$ cat src/rtl/ps2_pkg.sv
// Shared PS/2 receive definitions: prefix bytes, frame length, FSM states and
// the movement-key scan codes used by the downstream flag block.
package ps2_pkg;

    localparam logic [7:0]  PS2_BREAK      = 8'hF0;
    localparam logic [7:0]  PS2_EXT        = 8'hE0;
    localparam int unsigned PS2_FRAME_BITS = 11;

    localparam logic [7:0]  KEY_W = 8'h1D;
    localparam logic [7:0]  KEY_A = 8'h1C;
    localparam logic [7:0]  KEY_S = 8'h1B;
    localparam logic [7:0]  KEY_D = 8'h23;

    typedef enum logic [1:0] {
        IDLE,
        RECV,
        CHECK,
        EMIT
    } ps2_state_t;

    // Odd parity over data byte plus parity bit.
    function automatic logic odd_parity_ok(input logic [8:0] bits);
        return ^bits;
    endfunction

endpackage

$ cat src/rtl/ps2_sync_edge.sv
// Synchronises the raw PS/2 clock and data lines into the system clock domain
// and flags the falling edge of the synchronised PS/2 clock.
module ps2_sync_edge
    import ps2_pkg::*;
#(
    parameter int unsigned SYNC_STAGES = 2
) (
    input  logic clk,
    input  logic rst,
    input  logic ps2_clk,
    input  logic ps2_data,
    output logic fall,
    output logic data_s
);

    logic [SYNC_STAGES-1:0] clk_sync;
    logic [SYNC_STAGES-1:0] data_sync;
    logic                   clk_prev;

    // Lines idle high, so reset to 1 to avoid a spurious edge after reset.
    always_ff @(posedge clk or posedge rst) begin
        if (rst) begin
            clk_sync  <= '1;
            data_sync <= '1;
            clk_prev  <= 1'b1;
        end else begin
            clk_sync  <= {clk_sync[SYNC_STAGES-2:0], ps2_clk};
            data_sync <= {data_sync[SYNC_STAGES-2:0], ps2_data};
            clk_prev  <= clk_sync[SYNC_STAGES-1];
        end
    end

    assign fall   = clk_prev & ~clk_sync[SYNC_STAGES-1];
    assign data_s = data_sync[SYNC_STAGES-1];

endmodule

$ cat src/rtl/ps2_rx_controller.sv
// PS/2 keyboard receiver: frames 11-bit packets, validates them, folds F0/E0
// prefixes into flags and emits one pulse per key event.
module ps2_rx_controller
    import ps2_pkg::*;
#(
    parameter int unsigned TIMEOUT_CYCLES = 500000,
    parameter int unsigned SYNC_STAGES    = 2
) (
    input  logic       CLOCK_50,
    input  logic       RESET,
    input  logic       PS2_CLOCK,
    input  logic       PS2_DATA,
    output logic [7:0] code_out,
    output logic       code_valid,
    output logic       is_break,
    output logic       is_extended,
    output logic       frame_error,
    output logic       busy
);

    localparam int unsigned        TIMER_W    = $clog2(TIMEOUT_CYCLES);
    localparam logic [TIMER_W-1:0] TIMER_LAST = TIMER_W'(TIMEOUT_CYCLES - 1);
    localparam logic [3:0]         LAST_CNT   = 4'(PS2_FRAME_BITS - 1);

    ps2_state_t         state, state_nxt;
    logic               fall, data_s;
    logic [3:0]         bit_cnt;
    logic [9:0]         shift;
    logic [TIMER_W-1:0] timer;
    logic               pend_brk, pend_ext;
    logic               frame_ok, is_prefix, timeout;
    logic [7:0]         rx_byte;

    ps2_sync_edge #(.SYNC_STAGES(SYNC_STAGES)) u_sync (
        .clk      (CLOCK_50),
        .rst      (RESET),
        .ps2_clk  (PS2_CLOCK),
        .ps2_data (PS2_DATA),
        .fall     (fall),
        .data_s   (data_s)
    );

    assign rx_byte   = shift[7:0];
    assign frame_ok  = odd_parity_ok(shift[8:0]) && shift[9];
    assign is_prefix = (rx_byte == PS2_BREAK) || (rx_byte == PS2_EXT);
    assign timeout   = (state == RECV) && !fall && (timer == TIMER_LAST);

    always_ff @(posedge CLOCK_50 or posedge RESET) begin
        if (RESET) state <= IDLE;
        else       state <= state_nxt;
    end

    always_comb begin
        state_nxt = state;
        case (state)
            IDLE:    if (fall && !data_s) state_nxt = RECV;
            RECV:    if (fall && bit_cnt == LAST_CNT) state_nxt = CHECK;
                     else if (timeout)                state_nxt = IDLE;
            CHECK:   state_nxt = (frame_ok && !is_prefix) ? EMIT : IDLE;
            EMIT:    state_nxt = IDLE;
            default: state_nxt = IDLE;
        endcase
    end

    always_comb begin
        code_valid  = (state == EMIT);
        frame_error = ((state == CHECK) && !frame_ok) || timeout;
        busy        = (state != IDLE);
    end

    // Decoded outputs are latched in CHECK so they are already stable during EMIT.
    always_ff @(posedge CLOCK_50 or posedge RESET) begin
        if (RESET) begin
            bit_cnt     <= '0;
            shift       <= '0;
            timer       <= '0;
            pend_brk    <= 1'b0;
            pend_ext    <= 1'b0;
            code_out    <= '0;
            is_break    <= 1'b0;
            is_extended <= 1'b0;
        end else begin
            case (state)
                IDLE: begin
                    if (fall && !data_s) begin
                        bit_cnt <= 4'd1;
                        timer   <= '0;
                        shift   <= '0;
                    end
                end
                RECV: begin
                    if (fall) begin
                        shift   <= {data_s, shift[9:1]};
                        bit_cnt <= bit_cnt + 4'd1;
                        timer   <= '0;
                    end else if (timeout) begin
                        shift    <= '0;
                        bit_cnt  <= '0;
                        pend_brk <= 1'b0;
                        pend_ext <= 1'b0;
                    end else begin
                        timer <= timer + 1'b1;
                    end
                end
                CHECK: begin
                    bit_cnt <= '0;
                    if (!frame_ok) begin
                        pend_brk <= 1'b0;
                        pend_ext <= 1'b0;
                    end else if (rx_byte == PS2_BREAK) begin
                        pend_brk <= 1'b1;
                    end else if (rx_byte == PS2_EXT) begin
                        pend_ext <= 1'b1;
                    end else begin
                        code_out    <= rx_byte;
                        is_break    <= pend_brk;
                        is_extended <= pend_ext;
                    end
                end
                EMIT: begin
                    pend_brk <= 1'b0;
                    pend_ext <= 1'b0;
                end
                default: ;
            endcase
        end
    end

endmodule
$ cat config.mk
export PLATFORM = ihp-sg13g2
export DESIGN_NAME = ps2_rx_controller
export DESIGN_NICKNAME = d
export VERILOG_FILES = /design/src/rtl/ps2_pkg.sv /design/src/rtl/ps2_sync_edge.sv /design/src/rtl/ps2_rx_controller.sv
export SDC_FILE = /design/constraint.sdc
export NUM_CORES = 1
export LEC_CHECK = 0
export BUFFER_PORTS_ARGS = -buffer_cell sg13g2_buf_2
export CORE_MARGIN = 20
export CORE_UTILIZATION = 43
export DETAILED_ROUTE_END_ITERATION = 7
export PLACE_DENSITY = 0.59
export SYNTH_ARGS = -nofsm -noshare
export SYNTH_HDL_FRONTEND = slang
export SYNTH_SLANG_ARGS = --single-unit
$ cat constraint.sdc
create_clock -name CLOCK_50 -period 1.7 [get_ports CLOCK_50]
set_clock_uncertainty 0.1 [all_clocks]
set_input_delay 0.255 -clock CLOCK_50 [delete_from_list [all_inputs] [get_ports CLOCK_50]]
set_output_delay 0.255 -clock CLOCK_50 [all_outputs]
set_load 0.005 [all_outputs]
### Word-level counts from Yosys, hierarchy flattened

Cells that the tools add are included.

* register bits: 52
* input port bits: 4
* logic and storage cells: 86
* output and inout port bits: 13

* bitwise gates (word level): 4
* mux-type cells: 26
* $add $sub $neg: 2
* eq/ne operators: 16
* reduce and logical (&&, ||, !) cells: 26

Operators by type and width (count)
* 2-to-1 mux 19 bit: 3
* one-hot mux 19 bit (2 select lines): 1
* 2-to-1 mux 10 bit: 3
* one-hot mux 10 bit (2 select lines): 1
* adder 19 x 1 -> 19 bit (second input constant): 1
* == test 19 bit (second input constant): 1
* == test 8 bit (second input constant): 2
* 2-to-1 mux 4 bit: 3
* one-hot mux 4 bit (3 select lines): 1
* != test 3 x 2 -> 1 bit (second input constant): 3
* != test 3 bit (second input constant): 3
* AND reduction 3 bit: 3
* XOR reduction 9 bit: 1
* 2-to-1 mux 2 bit: 4
* one-hot mux 2 bit (4 select lines): 1
* AND reduction 4 bit: 2
* logical AND 1 bit: 7
* 2-to-1 mux 1 bit: 7
* != test 2 bit (second input constant): 3
* one-hot mux 1 bit (3 select lines): 2
* nonzero test 3 bit: 2
* AND reduction 5 bit: 1
* adder 4 x 1 -> 4 bit (second input constant): 1
* == test 2 bit (second input constant): 2
* 9 further kinds: 16

### Depth between registers and ports, before layout

Gate-level depths: netlist of run 1.

* word-level depth: 8
* gate-level depth with buffers: 7
* gate-level depth less buffers: 6

### By module

From an unflattened synthesis of run 1, not the netlist that was laid out.

* cell total of the unflattened synthesis: 270
* area, all modules: 4664.4 sq um

By module, submodules not included
* ps2_rx_controller: sequential area each 2302.5 sq um, area an instance 4385.0 sq um, cells an instance 260, instances 1
* ps2_sync_edge: sequential area each 244.9 sq um, area an instance 279.4 sq um, cells an instance 10, instances 1

### Least setup slack after synthesis of run 1

No wires, ideal clock.

* path kind: reg-to-output
* start: reg shift[7]
* end: out frame_error
* arrival: 0.997 ns
* data required time: 1.345 ns
* path slack: 0.348 ns
* stages on the path, launching flop included: 7
* path buffers: 0
* path through: dfrbpq_1 > xor2_1 > xnor2_1 > xnor2_1 > xnor2_1 > o21ai_1 > nand2b_1

* cells in the longest elaborated chain, start to end: 5

Ends and longest elaborated chain
* start: declaration: line ps2_rx_controller.sv:28 `logic [9:0] shift;`
* start signal: assignment: line ps2_rx_controller.sv:93 `shift <= {data_s, shift[9:1]};`
* XOR reduction 9 bit: line ps2_pkg.sv:23 `return ^bits;`
* logical AND 1 bit: line ps2_rx_controller.sv:44 `assign frame_ok = odd_parity_ok(shift[8:0]) && shift[9];`
* zero test 1 bit
* logical AND 1 bit: line ps2_rx_controller.sv:67 `frame_error = ((state == CHECK) && !frame_ok) || timeout;`
* logical OR 1 bit: line ps2_rx_controller.sv:67
* end: declaration: line ps2_rx_controller.sv:17 `output logic frame_error,`

No other way between the ends.

### Worst setup path in the final report of run 1

* start: reg timer[10]
* end: out frame_error

* cells in the longest elaborated chain, start to end: 3

Ends and longest elaborated chain
* start: declaration: line ps2_rx_controller.sv:29 `logic [TIMER_W-1:0] timer;`
* start signal: assignment: line ps2_rx_controller.sv:102 `timer <= timer + 1'b1;`
* == test 19 bit: line ps2_rx_controller.sv:46 `assign timeout = (state == RECV) && !fall && (timer == TIMER_LAST);`
* logical AND 1 bit: line ps2_rx_controller.sv:46
* logical OR 1 bit: line ps2_rx_controller.sv:67

No other way between the ends.

==> flow_summary_export.csv, run 1 <==
group,metric,value,unit
run_status,status,"completed",
grt,grt_pass1_wl,12700,um
pwr,total_power,3.44,mW
pwr,powerDensity,652,mW/mm^2
worst_hold_path,hold_path.class,"in -> reg",
worst_setup_path,crit_path_end_kind,"primary output",
sta,final-setup-viol-count,0,
grt,grt_max_degree,9,
synthesis,synth.top_cell.area_share,0.534,
final_layout,nFillCells,636,
clocking,htreeDepth,3,
grt,grt_antenna_before_repair,0,
floorplanning,rows,27,
final_layout,syn_to_final_growth,10.7,%
sta,final_hold_viol_count,0,
worst_setup_path,path_cells,"nor2_1 > nand4_1 > nor4_2 > buf_2 > nand2b_1 > buf_2",
synthesis,synthesis.area,0.00477,sq mm
placement,place_congestion,0.475,
route,initialDrtViolationCount,103,
synthesis,synth.most_common_cell,"dfrbpq_1",
route,routed_via_density,6.14,
sta,timing.fmax,604,MHz
route,drtPass1Iterations,4,
route,vias,2068,
clocking,cts.sinks,52,
sta,slew_viol_final,0,
clocking,clock_latency,230,ps
route,drc,0,
sta,fin_ws,43.3,ps
final_layout,multi_input_area,0.00204,sq mm
final_layout,regArea,0.00256,sq mm
floorplanning,die_h,145,um
grt,overflow,0,
sta,slew_headroom,0.892,
route,wl_metal2,4040,um
floorplanning,start_util,0.445,
route,wire_per_inst,23.0,um
synthesis,ys_ff_latch,52,
pwr,irDropWorstVdd,5.84,mV
floorplanning,ioPinCount,17,
placement,dp_hpwl,5770,um
synthesis,ys_top_cells_by_area,"dfrbpq_1 53%, o21ai_1 7.0%, nand2_1 4.6%",
grt,grt_usage,0.0521,
route,wl_metal4,198,um
worst_setup_path,slowest_stage,"nand4_1",
final_layout,final_cells,337,
floorplanning,die_w,145,um
route,wl,7740,um
placement,pre_cts_slack,165,ps
floorplanning,die_area,0.0211,sq mm
synthesis,synth.distinct_cells,33,
run,maxCapViolations,0,
synthesis,syn_nets,284,
synthesis,yosysTopAreaCell,"dfrbpq_1",
clocking,clk_pin_slew,50,ps
sta,drv_fanout,0,
sta,worstMarginPinSlew,270,ps
synthesis,syn_area_per_cell,17.0,sq um
clocking,cts-root-buf,"buf_4",
route,metal3_length,3500,um
worst_setup_path,required,1340,ps
sta,rsz0062_at_grt,"yes",
worst_setup_path,slowest_delay,250,ps
sta,whs,26.4,ps
clocking,cts_buffers,9,
worst_setup_path,crit_arrival,1300,ps
synthesis,yosysWarnings,1,
grt,grt_pass1_vias,2121,
clocking,clock_path_buffers,2,
synthesis,ys_seq_area_frac,0.534,
sta,finalCriticalPeriod,1660,ps
worst_setup_path,crit_path_max_fanout,7,
final_layout,utilization,0.492,
synthesis,yosys-top-cells-count,"52 x dfrbpq_1, 37 x o21ai_1, 30 x nand2_1, 19 x inv_1, 16 x nor2_1",
floorplanning,nWellTaps,0,
synthesis,syn_inst,280,
floorplanning,coreArea,0.0107,sq mm
synthesis,synth_ff_type,"dfrbpq_1",
worst_setup_path,criticalPathCategory,"reg -> out",
worst_setup_path,cp-start-kind,"flip-flop",
placement,post-place-cells,312,
final_layout,layout.nets,339,
placement,numPortBuffers,16,
worst_setup_path,crit_top_cell,"buf_2",
final_layout,diodes,0,
clocking,cts_tree,"built",
pwr,power_leakage,363,nW
sta,finalCritPeriodShare,0.975,
route,final_antenna_net_count,0,
final_layout,drive_above_1_share,0.148,
## final cells by class
class                   instances  area share
clock inverters                 4     0.00412
flip-flops and latches         52       0.485
inverters                      19      0.0196
multi-input cells             202       0.385
repair buffers                 51      0.0807
clock buffers                   9      0.0247
## cell usage in the layout, fill, tap and decap left out, drive strengths merged, types with 9 or more instances in the layout
cell,Yosys,final
nand3,12,12
a21oi,13,13
o21ai,37,37
dfrbpq,52,52
a21o,9,9
inv,19,23
and2,13,13
nand2,30,30
buf,7,59
nor2,18,18
## timing repair
action                                 CTS  global route
setup buffers                            2             9
resized for setup                        2             9
setup endpoints to repair                1             6
endpoints found under the hold margin    0             1
hold buffers                             0             1
pin swaps                                2             7
## registers in the layout (all words and copies together), names as in the netlist
name / flops
is_extended: 1
code_out: 8
state: 2
bit_cnt: 4
pend_brk: 1
pend_ext: 1
is_break: 1
u_sync.data_sync: 2
timer: 19
shift: 10
u_sync.clk_sync: 2
u_sync.clk_prev: 1
## cell families after synthesis
group	share of synthesized area
buffers and inverters	0.0407
AND/OR/NAND/NOR	0.228
flip-flops	0.534
multiplexers	0.0308
AO/OA/AOI/OAI	0.130
XOR/XNOR	0.0365
## worst paths after layout
check	slack, ps	cells past startpoint	start	to
max reg2reg	80	9	timer[10]$_DFFE_PP0P_	timer[1]$_DFFE_PP0P_
min in group asynchronous	230	2	RESET	timer[2]$_DFFE_PP0P_
min reg2reg	100	0	u_sync.data_sync[0]$_DFF_PP1_	u_sync.data_sync[1]$_DFF_PP1_
max in group asynchronous	880	4	RESET	timer[13]$_DFFE_PP0P_
min	30	2	PS2_DATA	u_sync.data_sync[0]$_DFF_PP1_
max	40	6	timer[10]$_DFFE_PP0P_	frame_error
## stage by stage
stage	TNS (ps)	area, sq um
global route	-90.2	5280
CTS	0	5180
floorplan	0	4770
finish	0	5280
global placement	0	5010
detailed placement	0	5010
## critical path, delay by kind of cell (launching register included)
kind | cells | cell delay (ps)
and+or+nand+nor | 4 | 620
DFF | 1 | 230
buffers and inverters | 2 | 220
## layer usage
layer	up-vias	GRT usage	share of wire
Metal1	1113	-	-
Metal2	902	0.125	0.52
Metal3	53	0.0882	0.45
Metal4	0	0	0.026
Metal5	-	0	0
## where the power goes
| part | internal (mW) | total, mW | switching (mW) |
|---|---|---|---|
| combinational | 0.391 | 0.900 | 0.509 |
| clock | 0.202 | 0.455 | 0.253 |
| sequential | 1.95 | 2.09 | 0.143 |
| total | 2.54 | 3.44 | 0.905 |
Note: power is estimated with default switching activity, not from simulation.
==> run 2, diff against run 1 <==
Settings changed: CORE_UTILIZATION 43 to 60, PLACE_DENSITY 0.59 to 0.8.
==> flow_summary_export.csv, run 2 (synthesis gave the netlist of run 1 again) <==
group,metric,value,unit
floorplanning,start_util,0.646,
sta,finalCriticalPeriod,1700,ps
route,routed_via_density,6.39,
route,wl_metal4,337,um
clocking,cts-root-buf,"buf_4",
final_layout,top_regs,"timer: 19 flops, shift: 10 flops, code_out: 8 flops",
worst_setup_path,cp_top_family,"simple AND/OR/NAND/NOR gates",
sta,final-setup-viol-count,0,
placement,post-place-cells,313,
grt,grt_pass1_vias,2111,
run,maxCapViolations,0,
pwr,powerDensity,666,mW/mm^2
sta,slew_headroom,0.904,
sta,worstMarginPinSlew,242,ps
clocking,cts_buffers,9,
grt,grt_max_degree,9,
floorplanning,coreArea,0.00738,sq mm
worst_setup_path,crit_path_max_fanout,5,
pwr,total_power,3.51,mW
clocking,htreeDepth,3,
floorplanning,die_h,129,um
sta,slew_viol_final,0,
route,metal3_length,3350,um
route,vias,2160,
run_status,status,"completed",
worst_setup_path,crit_top_cell,"buf_2",
pwr,irDropWorstVdd,12.4,mV
floorplanning,ioPinCount,17,
placement,place_congestion,0.483,
sta,drv_fanout,0,
final_layout,diodes,0,
placement,dp_hpwl,5890,um
clocking,clock_latency,220,ps
clocking,clk_pin_slew,50,ps
sta,timing.fmax,590,MHz
worst_setup_path,crit_arrival,1340,ps
sta,finalCritPeriodShare,0.997,
worst_hold_path,hold_path.class,"in -> reg",
worst_setup_path,cp-start-kind,"flip-flop",
worst_setup_path,slowest_delay,220,ps
final_layout,utilization,0.713,
route,wire_per_inst,23.1,um
final_layout,largest_reg_flops,19,
grt,grt_antenna_before_repair,0,
route,drtPass1Iterations,4,
final_layout,final_cells,338,
final_layout,syn_to_final_growth,10.4,%
grt,grt_usage,0.0677,
worst_setup_path,crit_path_end_kind,"primary output",
final_layout,layout_common_cells,"43 x dfrbpq_1, 37 x o21ai_1, 30 x nand2_1, 30 x buf_1, 23 x inv_1",
floorplanning,die_area,0.0167,sq mm
placement,numPortBuffers,16,
worst_setup_path,required,1340,ps
worst_setup_path,path_cells,"and3_1 > nand4_1 > nor4_2 > buf_2 > nand2b_1 > buf_2",
worst_setup_path,slowest_stage,"dfrbpq_1",
sta,whs,30.4,ps
pwr,power_leakage,159,nW
final_layout,top_register,"timer",
route,wl,7820,um
floorplanning,die_w,129,um
worst_setup_path,criticalPathCategory,"reg -> out",
route,initialDrtViolationCount,99,
grt,grt_pass1_wl,12700,um
sta,rsz0062_at_grt,"yes",
floorplanning,nWellTaps,0,
final_layout,nFillCells,343,
sta,final_hold_viol_count,0,
final_layout,final_common_cell,"dfrbpq_1",
route,drc,0,
clocking,cts_tree,"built",
floorplanning,rows,22,
worst_setup_path,timing.critical_path.buf_inv,2,
route,final_antenna_net_count,0,
grt,overflow,0,
clocking,clock_path_buffers,2,
final_layout,layout.nets,340,
clocking,cts.sinks,52,
final_layout,drive_above_1_share,0.142,
route,wl_metal2,4090,um
[run 2: changes by cell type in the layout (fill, tap and decap cells not counted), sizes merged]
| cell | previous run | this run |
|---|---|---|
| dlygate4sd3 | 1 | 0 |
| buf | 59 | 61 |
[run 2: layer usage]
metal   up-vias  GRT usage  part of all wire
Metal1     1119          -                 -
Metal3       63      0.106              0.43
Metal5        -          0            0.0059
Metal4        2   0.000860             0.043
Metal2      976      0.172              0.52
[run 2: what timing repair did]
| action | CTS | global route |
|---|---|---|
| hold buffers | 0 | 0 |
| gates cloned | 0 | 0 |
| setup buffers | 2 | 10 |
| resized for setup | 0 | 10 |
| endpoints found under the hold margin | 0 | 0 |
| setup endpoints to repair | 1 | 5 |
| pin swaps | 3 | 8 |
[run 2: metrics by stage]
| step | worst slack (ps) | TNS [ps] | instance area, sq um |
|---|---|---|---|
| floorplan | 227 | 0 | 4770 |
| global placement | 221 | 0 | 5010 |
| detailed placement | 148 | 0 | 5010 |
| CTS | 4.17 | 0 | 5170 |
| global route | -114 | -237 | 5270 |
| finish | 4.36 | 0 | 5270 |
[run 2: layout make-up]
type | instances | area, sq um | share of cell area
inverters | 19 | 103 | 0.0196
clock buffers | 9 | 131 | 0.0248
multi-input cells | 202 | 2030 | 0.385
flip-flops and latches | 52 | 2560 | 0.487
repair buffers | 52 | 417 | 0.0793
clock inverters | 4 | 21.8 | 0.00414
[run 2: worst paths after layout]
kind	cells after the start	startpoint	slack, ps	end
setup / recovery	6	timer[16]$_DFFE_PP0P_	4	frame_error
hold / removal	2	PS2_DATA	30	u_sync.data_sync[0]$_DFF_PP1_
setup reg to reg	7	timer[16]$_DFFE_PP0P_	70	shift[1]$_DFFE_PP0P_
hold reg to reg	0	u_sync.data_sync[0]$_DFF_PP1_	100	u_sync.data_sync[1]$_DFF_PP1_
max in group asynchronous	4	RESET	840	timer[13]$_DFFE_PP0P_
min in group asynchronous	2	RESET	220	shift[4]$_DFFE_PP0P_
[run 2: power by group]
| group | total [mW] | internal [mW] | switching, mW |
|---|---|---|---|
| Combinational | 0.962 | 0.417 | 0.544 |
| Clock | 0.460 | 0.202 | 0.257 |
| Sequential | 2.09 | 1.94 | 0.142 |
[run 2: worst reg2reg max path, stage by stage (launching register included)]
cell      delay [ps]
dfrbpq_1         220
and3_1           170
nand4_1          200
buf_1            120
nor3_1           210
o21ai_1          210
buf_2            150
a21o_1           130
==> run 3, diff against run 2 <==
Settings changed: BUFFER_PORTS_ARGS -buffer_cell sg13g2_buf_2 to not set, DONT_BUFFER_PORTS set to 1, MAX_ROUTING_LAYER set to Metal4, PLACE_DENSITY 0.8 to 0.77.
==> flow_summary_export.csv, run 3 (synthesis gave the netlist of run 1 again) <==
group,metric,value,unit
run_status,status,"completed",
final_layout,layout_common_cells,"52 x dfrbpq_1, 37 x o21ai_1, 30 x nand2_1, 23 x inv_1",
route,initialDrtViolationCount,74,
route,vias,2018,
final_layout,nFillCells,338,
sta,setup_tns,0,ps
clocking,cts_buffers,9,
run,maxCapViolations,0,
final_layout,top_regs,"timer: 19 flops, shift: 10 flops, code_out: 8 flops",
route,routed_via_density,6.53,
floorplanning,start_util,0.646,
grt,grt_pass1_wl,11600,um
sta,drv_fanout,0,
worst_setup_path,rr_worst_depth,6,
sta,finalCritPeriodShare,0.940,
floorplanning,coreArea,0.00738,sq mm
grt,overflow,0,
clocking,htreeDepth,3,
pwr,irDropWorstVdd,9.79,mV
route,drtPass1Iterations,4,
route,wl_metal2,3440,um
sta,timing.fmax,626,MHz
route,wire_per_inst,23.5,um
worst_setup_path,criticalPathCategory,"reg -> out",
clocking,cts.sinks,52,
final_layout,final_cells,309,
pwr,powerDensity,670,mW/mm^2
placement,dp_hpwl,5410,um
grt,grt_max_degree,9,
worst_setup_path,crit_arrival,1240,ps
worst_setup_path,r2r-start,"timer[1]$_DFFE_PP0P_",
placement,numPortBuffers,0,
route,final_antenna_net_count,0,
clocking,cts_tree,"built",
final_layout,diodes,0,
grt,grt_pass1_vias,2042,
worst_setup_path,reg2reg_setup_slack,160,ps
sta,finalCriticalPeriod,1600,ps
sta,fin_ws,102,ps
grt,grt_antenna_before_repair,0,
sta,slew_headroom,0.896,
route,wl_metal4,159,um
worst_setup_path,cp-start-kind,"flip-flop",
worst_setup_path,crit_path_max_fanout,5,
clocking,clock_path_buffers,2,
clocking,cts-root-buf,"buf_4",
clocking,clock_latency,230,ps
pwr,total_power,3.37,mW
sta,slew_viol_final,0,
placement,pre_cts_slack,190,ps
pwr,power_leakage,175,nW
floorplanning,die_h,129,um
route,drc,0,
sta,worstMarginPinSlew,261,ps
route,wl,7270,um
grt,grt_usage,0.0863,
clocking,clk_pin_slew,50,ps
worst_hold_path,holdPathStages,0,
worst_hold_path,min_to,"u_sync.clk_sync[1]$_DFF_PP1_",
floorplanning,die_area,0.0167,sq mm
final_layout,layout.nets,311,
placement,place_congestion,0.604,
route,metal3_length,3670,um
worst_setup_path,crit_path_end_kind,"primary output",
floorplanning,die_w,129,um
final_layout,syn_to_final_growth,5.36,%
sta,final_hold_viol_count,0,
floorplanning,rows,22,
final_layout,top_register,"timer",
final_layout,drive_above_1_share,0.0712,
worst_hold_path,hold_path.class,"reg -> reg",
final_layout,final_common_cell,"dfrbpq_1",
floorplanning,ioPinCount,17,
placement,post-place-cells,293,
floorplanning,nWellTaps,0,
sta,final-setup-viol-count,0,
final_layout,largest_reg_flops,19,
worst_hold_path,min-delay-start,"u_sync.clk_sync[0]$_DFF_PP1_",
worst_setup_path,required,1340,ps
worst_setup_path,r2r-end,"shift[6]$_DFFE_PP0P_",
## run 3: routing by layer
layer,vias to the layer above,share of wire,GRT usage
Metal1,1058,-,-
Metal2,918,0.47,0.136
Metal3,42,0.51,0.113
Metal4,0,0.022,0.00143
Metal5,-,0,-
## run 3: layout make-up
cell class              count  area (sq um)  share of cell area
flip-flops and latches     52          2550               0.507
multi-input cells         202          2030               0.404
repair buffers             23           194              0.0386
clock buffers               9           131              0.0260
inverters                  19           103              0.0206
clock inverters             4          21.8             0.00433
## run 3: how the worst max path moves through the flow
stage / from / to / slack (ps) / cells past startpoint
after floorplan: RESET / bit_cnt[0]$_DFFE_PP0P_ / 230 / 1
final: shift[3]$_DFFE_PP0P_ / frame_error / 100 / 6
after detailed placement: timer[1]$_DFFE_PP0P_ / shift[6]$_DFFE_PP0P_ / 190 / 6
after global routing: shift[3]$_DFFE_PP0P_ / frame_error / -20 / 6
after CTS: shift[7]$_DFFE_PP0P_ / frame_error / 30 / 6
after global placement: timer[1]$_DFFE_PP0P_ / shift[7]$_DFFE_PP0P_ / 220 / 6
## run 3: what timing repair did
item	in CTS	in global routing
setup buffers	0	1
gates resized for setup	0	1
setup endpoints to repair	0	1
endpoints found under the hold margin	2	0
hold buffers	2	0
## run 3: power by group
group | total (mW) | internal, mW | switching (mW)
logic | 0.821 | 0.345 | 0.477
registers | 2.08 | 1.93 | 0.155
clock network | 0.461 | 0.202 | 0.258
## run 3: critical path: stages, from the launching register on
cell and delay, ps:
dfrbpq_1 250, xor2_1 150, xnor2_1 120, xnor2_1 140, xnor2_1 140, o21ai_1 110, nand2b_1 100
## run 3: per-stage QoR
step,hold WS (ps),util,instance area (sq um)
2_1_floorplan,83.6,-,4770
3_3_place_gp,84.5,0.654,4830
3_5_place_dp,84.2,0.654,4830
4_1_cts,97.5,0.679,5020
5_1_grt,102,0.681,5030
6_report,94.2,0.681,5030
